===== src/rtl/lcd_bus_scheduler.sv =====
// Two-port round-robin scheduler for a write-only character-LCD bus.
// Each accepted request becomes one setup / enable pulse / hold / settle write sequence.
module lcd_bus_scheduler #(
    parameter int unsigned SETUP_CYCLES = 1,
    parameter int unsigned PULSE_CYCLES = 2,
    parameter int unsigned HOLD_CYCLES  = 1,
    parameter int unsigned SHORT_WAIT   = 4,
    parameter int unsigned LONG_WAIT    = 16
) (
    input  logic       clk,
    input  logic       rst,
    input  logic       req0_valid,
    input  logic       req0_rs,
    input  logic [7:0] req0_data,
    output logic       req0_ready,
    input  logic       req1_valid,
    input  logic       req1_rs,
    input  logic [7:0] req1_data,
    output logic       req1_ready,
    output logic [7:0] lcd_data,
    output logic       lcd_enable,
    output logic       lcd_rw,
    output logic       lcd_rs,
    output logic       busy,
    output logic       last_grant
);

    localparam logic [7:0] SETUP_LD = 8'(SETUP_CYCLES - 1);
    localparam logic [7:0] PULSE_LD = 8'(PULSE_CYCLES - 1);
    localparam logic [7:0] HOLD_LD  = 8'(HOLD_CYCLES - 1);
    localparam logic [7:0] SHORT_LD = 8'(SHORT_WAIT - 1);
    localparam logic [7:0] LONG_LD  = 8'(LONG_WAIT - 1);

    typedef enum logic [2:0] {IDLE, SETUP, PULSE, HOLD, WAIT} state_t;

    state_t     state, state_nx;
    logic [7:0] cnt, cnt_nx;
    logic       long_q;
    logic       open;
    logic       sel;
    logic       accept;
    logic       pick_rs;
    logic [7:0] pick_data;
    logic       pick_long;

    // The last settle cycle is treated as the IDLE return so a waiting
    // request is taken on the same edge the write finishes.
    assign open = (state == IDLE) || ((state == WAIT) && (cnt == 8'd0));

    always_comb begin
        sel = ~last_grant;
        if (req0_valid && !req1_valid)
            sel = 1'b0;
        else if (req1_valid && !req0_valid)
            sel = 1'b1;
    end

    assign req0_ready = open && !sel;
    assign req1_ready = open && sel;
    assign accept     = (req0_valid && req0_ready) || (req1_valid && req1_ready);
    assign pick_rs    = sel ? req1_rs : req0_rs;
    assign pick_data  = sel ? req1_data : req0_data;
    // Clear display (0x01) and return home (0x02/0x03) need the long settle.
    assign pick_long  = !pick_rs && (pick_data[7:2] == 6'd0) && (pick_data[1:0] != 2'd0);

    always_comb begin
        state_nx = state;
        cnt_nx   = cnt;
        case (state)
            IDLE: begin
                if (accept) begin
                    state_nx = SETUP;
                    cnt_nx   = SETUP_LD;
                end
            end
            SETUP: begin
                if (cnt == 8'd0) begin
                    state_nx = PULSE;
                    cnt_nx   = PULSE_LD;
                end else begin
                    cnt_nx = cnt - 8'd1;
                end
            end
            PULSE: begin
                if (cnt == 8'd0) begin
                    state_nx = HOLD;
                    cnt_nx   = HOLD_LD;
                end else begin
                    cnt_nx = cnt - 8'd1;
                end
            end
            HOLD: begin
                if (cnt == 8'd0) begin
                    state_nx = WAIT;
                    cnt_nx   = long_q ? LONG_LD : SHORT_LD;
                end else begin
                    cnt_nx = cnt - 8'd1;
                end
            end
            WAIT: begin
                if (cnt == 8'd0) begin
                    if (accept) begin
                        state_nx = SETUP;
                        cnt_nx   = SETUP_LD;
                    end else begin
                        state_nx = IDLE;
                    end
                end else begin
                    cnt_nx = cnt - 8'd1;
                end
            end
            default: begin
                state_nx = IDLE;
                cnt_nx   = 8'd0;
            end
        endcase
    end

    always_ff @(posedge clk) begin
        if (rst) begin
            state      <= IDLE;
            cnt        <= 8'd0;
            lcd_data   <= 8'h00;
            lcd_rs     <= 1'b0;
            lcd_enable <= 1'b0;
            long_q     <= 1'b0;
            last_grant <= 1'b1;
        end else begin
            state      <= state_nx;
            cnt        <= cnt_nx;
            // Registered strobe keeps the enable pin free of decode glitches.
            lcd_enable <= (state_nx == PULSE);
            if (accept) begin
                lcd_data   <= pick_data;
                lcd_rs     <= pick_rs;
                long_q     <= pick_long;
                last_grant <= sel;
            end
        end
    end

    assign busy   = (state != IDLE);
    assign lcd_rw = 1'b0;

endmodule


===== config.mk =====
export PLATFORM = ihp-sg13g2
export DESIGN_NAME = lcd_bus_scheduler
export DESIGN_NICKNAME = d
export VERILOG_FILES = /design/src/rtl/lcd_bus_scheduler.sv
export SDC_FILE = /design/constraint.sdc
export NUM_CORES = 1
export LEC_CHECK = 0
export BUFFER_PORTS_ARGS = -buffer_cell sg13g2_buf_2
export CAP_MARGIN = 20
export CORE_MARGIN = 35
export CORE_UTILIZATION = 40
export DETAILED_ROUTE_END_ITERATION = 6
export GPL_ROUTABILITY_DRIVEN = 0
export PLACE_DENSITY = 0.71
export REMOVE_ABC_BUFFERS = 1
export SLEW_MARGIN = 20
export SYNTH_ARGS = -nofsm -noshare
export SYNTH_HDL_FRONTEND = slang
export SYNTH_SLANG_ARGS = --single-unit

===== constraint.sdc =====
create_clock -name clk -period 3.33 [get_ports clk]
set_clock_uncertainty 0.15 [all_clocks]
set_input_delay 0.666 -clock clk [delete_from_list [all_inputs] [get_ports clk]]
set_output_delay 0.666 -clock clk [all_outputs]
set_load 0.05 [all_outputs]

==> results.cfg <==
[detailed_routing]
drt_first_pass_iters = 4
num_vias = 1265
wl_metal2_um = 3030
dr_wl_metal4_um = 59
drc = 0
wl_per_cell_um = 23.7
routed.top_layer = Metal4
final_antenna_net_count = 0
metal3_length_um = 2280
drt_iter0_drc = 52
wl_um = 5370
routed_via_density = 5.60

[global_routing]
grt_pass1_wl_um = 8150
overflow = 0
grt_usage_pct = 3.35
antenna_found_initial = 0
grt_max_degree = 9
first_global_vias = 1286

[finish]
final_common_cell = buf_2
finalNonFillerCells = 226
fin_util_pct = 51.1
layout_common_cells = 35 x buf_2, 28 x nor2_1, 23 x dfrbpq_1, 23 x tiehi, 15 x nor3_1
layout-drive-gt1-share_pct = 19.9
fill_cells = 370
fin_nets = 249
diodes = 0
area_delta_synth_final_pct = 21.5

[floorplan]
die_height_um = 149
tap_cells = 0
fp.dieArea_mm2 = 0.0222
rows = 20
initial_core_util_pct = 42.1
die_x_um = 149
core-area_mm2 = 0.00595
pin_count = 37

[clock_network]
cts.sink_count = 23
ctsResizeCount = 0
clock_tree.root_cell = buf_4
post-cts-setup-buffers = 0
clk_path_buf_depth = 2
clk_latency_ps = 190
numCtsBuffers = 5
hold_buffers = 0
path_clk_slew_ps = 40
cts_tree = done
htreeDepth = 2

[critical_path]
cp-end-kind = output pin
cp.arrival_ps = 1320
cp-start-kind = input port
worstPathRequired_ps = 2510
crit_path_max_fanout = 5
worstSetupPathType = input port to output pin

[sta]
min_period_over_period_pct = 64.0
rsz0062_at_grt = no
slew_violations = 0
drv_fanout = 0
finalWorstPathRequiredPeriod_ps = 2130
fmax_ghz = 0.469
worst_slew_pin_slew_ps = 240
relSlewSlack_pct = 90.4
setup_tns_ps = 0
hold_violations = 0
setup_violations = 0

[place]
placedCellCount = 220
io_buffers = 35
hpwlAfterDp_um = 4480

[power]
powerDensity_mw_per_mm2 = 407
ir_worst_vdd_v = 0.00197
p_leak_nw = 190
power_mw = 1.24

[min_path]
holdCritPathClass = register to register

[yosys]
syn_avg_cell_area_um2 = 15.3
ys.warnings.count = 1
seq_area_frac_synth_pct = 45.0
synth_area_mm2 = 0.00250
synthCells = 164
ys_ff_latch = 23
synth_cell_type_count = 30

[outcome]
status = complete, no violations

[run]
drv_cap = 0
worst max-delay path: stages:
cell and delay (ps):
buf_2 70, nand2b_1 80, a21oi_1 200, nor2b_1 150, buf_2 150
worst paths after layout:
check / start / end / slack, ps / cells past startpoint
setup / recovery: req0_valid / req1_ready / 1200 / 5
hold reg to reg: lcd_data[6] / lcd_data[6] / 160 / 2
hold / removal: lcd_data[6] / lcd_data[6] / 160 / 2
setup reg to reg: cnt[0] / long_q / 1740 / 6
stage by stage:
step / hold WS (ps) / instance area [um2] / setup WS (ps)
after floorplan: 119 / 2600 / 935
after global placement: 142 / 2960 / 1220
after detailed placement: 155 / 2960 / 1200
after CTS: 167 / 3040 / 1200
after global routing: 178 / 3040 / 1150
final: 165 / 3040 / 1200
sequential cells by signal, indices dropped and copies added (netlist names):
name	flops
cnt	8
long_q	1
lcd_rs	1
lcd_data	8
state	3
last_grant	1
lcd_enable	1
cell families (layout without fill, tap and decap cells):
logic type             Yosys count  count (layout)  synth area share, %
flip-flops                      23              23                 45.0
AO/OA/AOI/OAI                   31              31                 12.1
multiplexers                    10              10                 7.25
AND/OR/NAND/NOR                 86              86                 31.2
XOR/XNOR                         1               1                0.580
buffers and inverters           11              51                 3.33
other                            2              24                0.580
synth_stat cells:
master,instances,area share (%)
o21ai_1,11,4.0
nor2_2,2,0.87
buf_1,3,0.87
nand3_1,3,1.1
a221oi_1,1,0.58
nand2_1,9,2.6
nor2b_1,8,2.9
tiehi,1,0.29
tielo,1,0.29
and3_1,1,0.51
nor4_2,2,1.7
buf_2,5,1.8
dfrbpq_1,23,45
nand4_1,1,0.43
or2_2,1,0.43
mux2_1,10,7.2
nor2_1,28,8.1
nor4_1,3,1.3
a21o_1,3,1.5
inv_1,3,0.65
or3_1,3,1.5
or4_1,2,1.2
xnor2_1,1,0.58
nand3b_1,1,0.51
nor3_1,15,5.4
or2_1,1,0.36
a22oi_1,3,1.3
and2_1,4,1.4
a21oi_1,13,4.7
nand2b_1,2,0.72
metal layers:
metal,up-vias,global-route usage (%)
Metal1,689,-
Metal2,557,8.31
Metal3,19,5.40
Metal4,0,0
Metal5,-,0
power breakdown:
part           internal [mW]  switching, mW
logic                  0.210          0.369
registers              0.493         0.0507
clock network         0.0562         0.0588
total                  0.759          0.478
final cells by class:
class / count / area (um2) / area share (%)
Timing Repair Buffer: 42 / 368 / 12.1
Clock buffer: 5 / 72.6 / 2.39
Sequential cell: 23 / 1130 / 37.0
Clock inverter: 1 / 5.44 / 0.179
Multi-Input combinational cell: 128 / 1280 / 42.0
Tie cell: 24 / 174 / 5.72
Inverter: 3 / 16.3 / 0.537
Power figures use the tool's default switching activity.
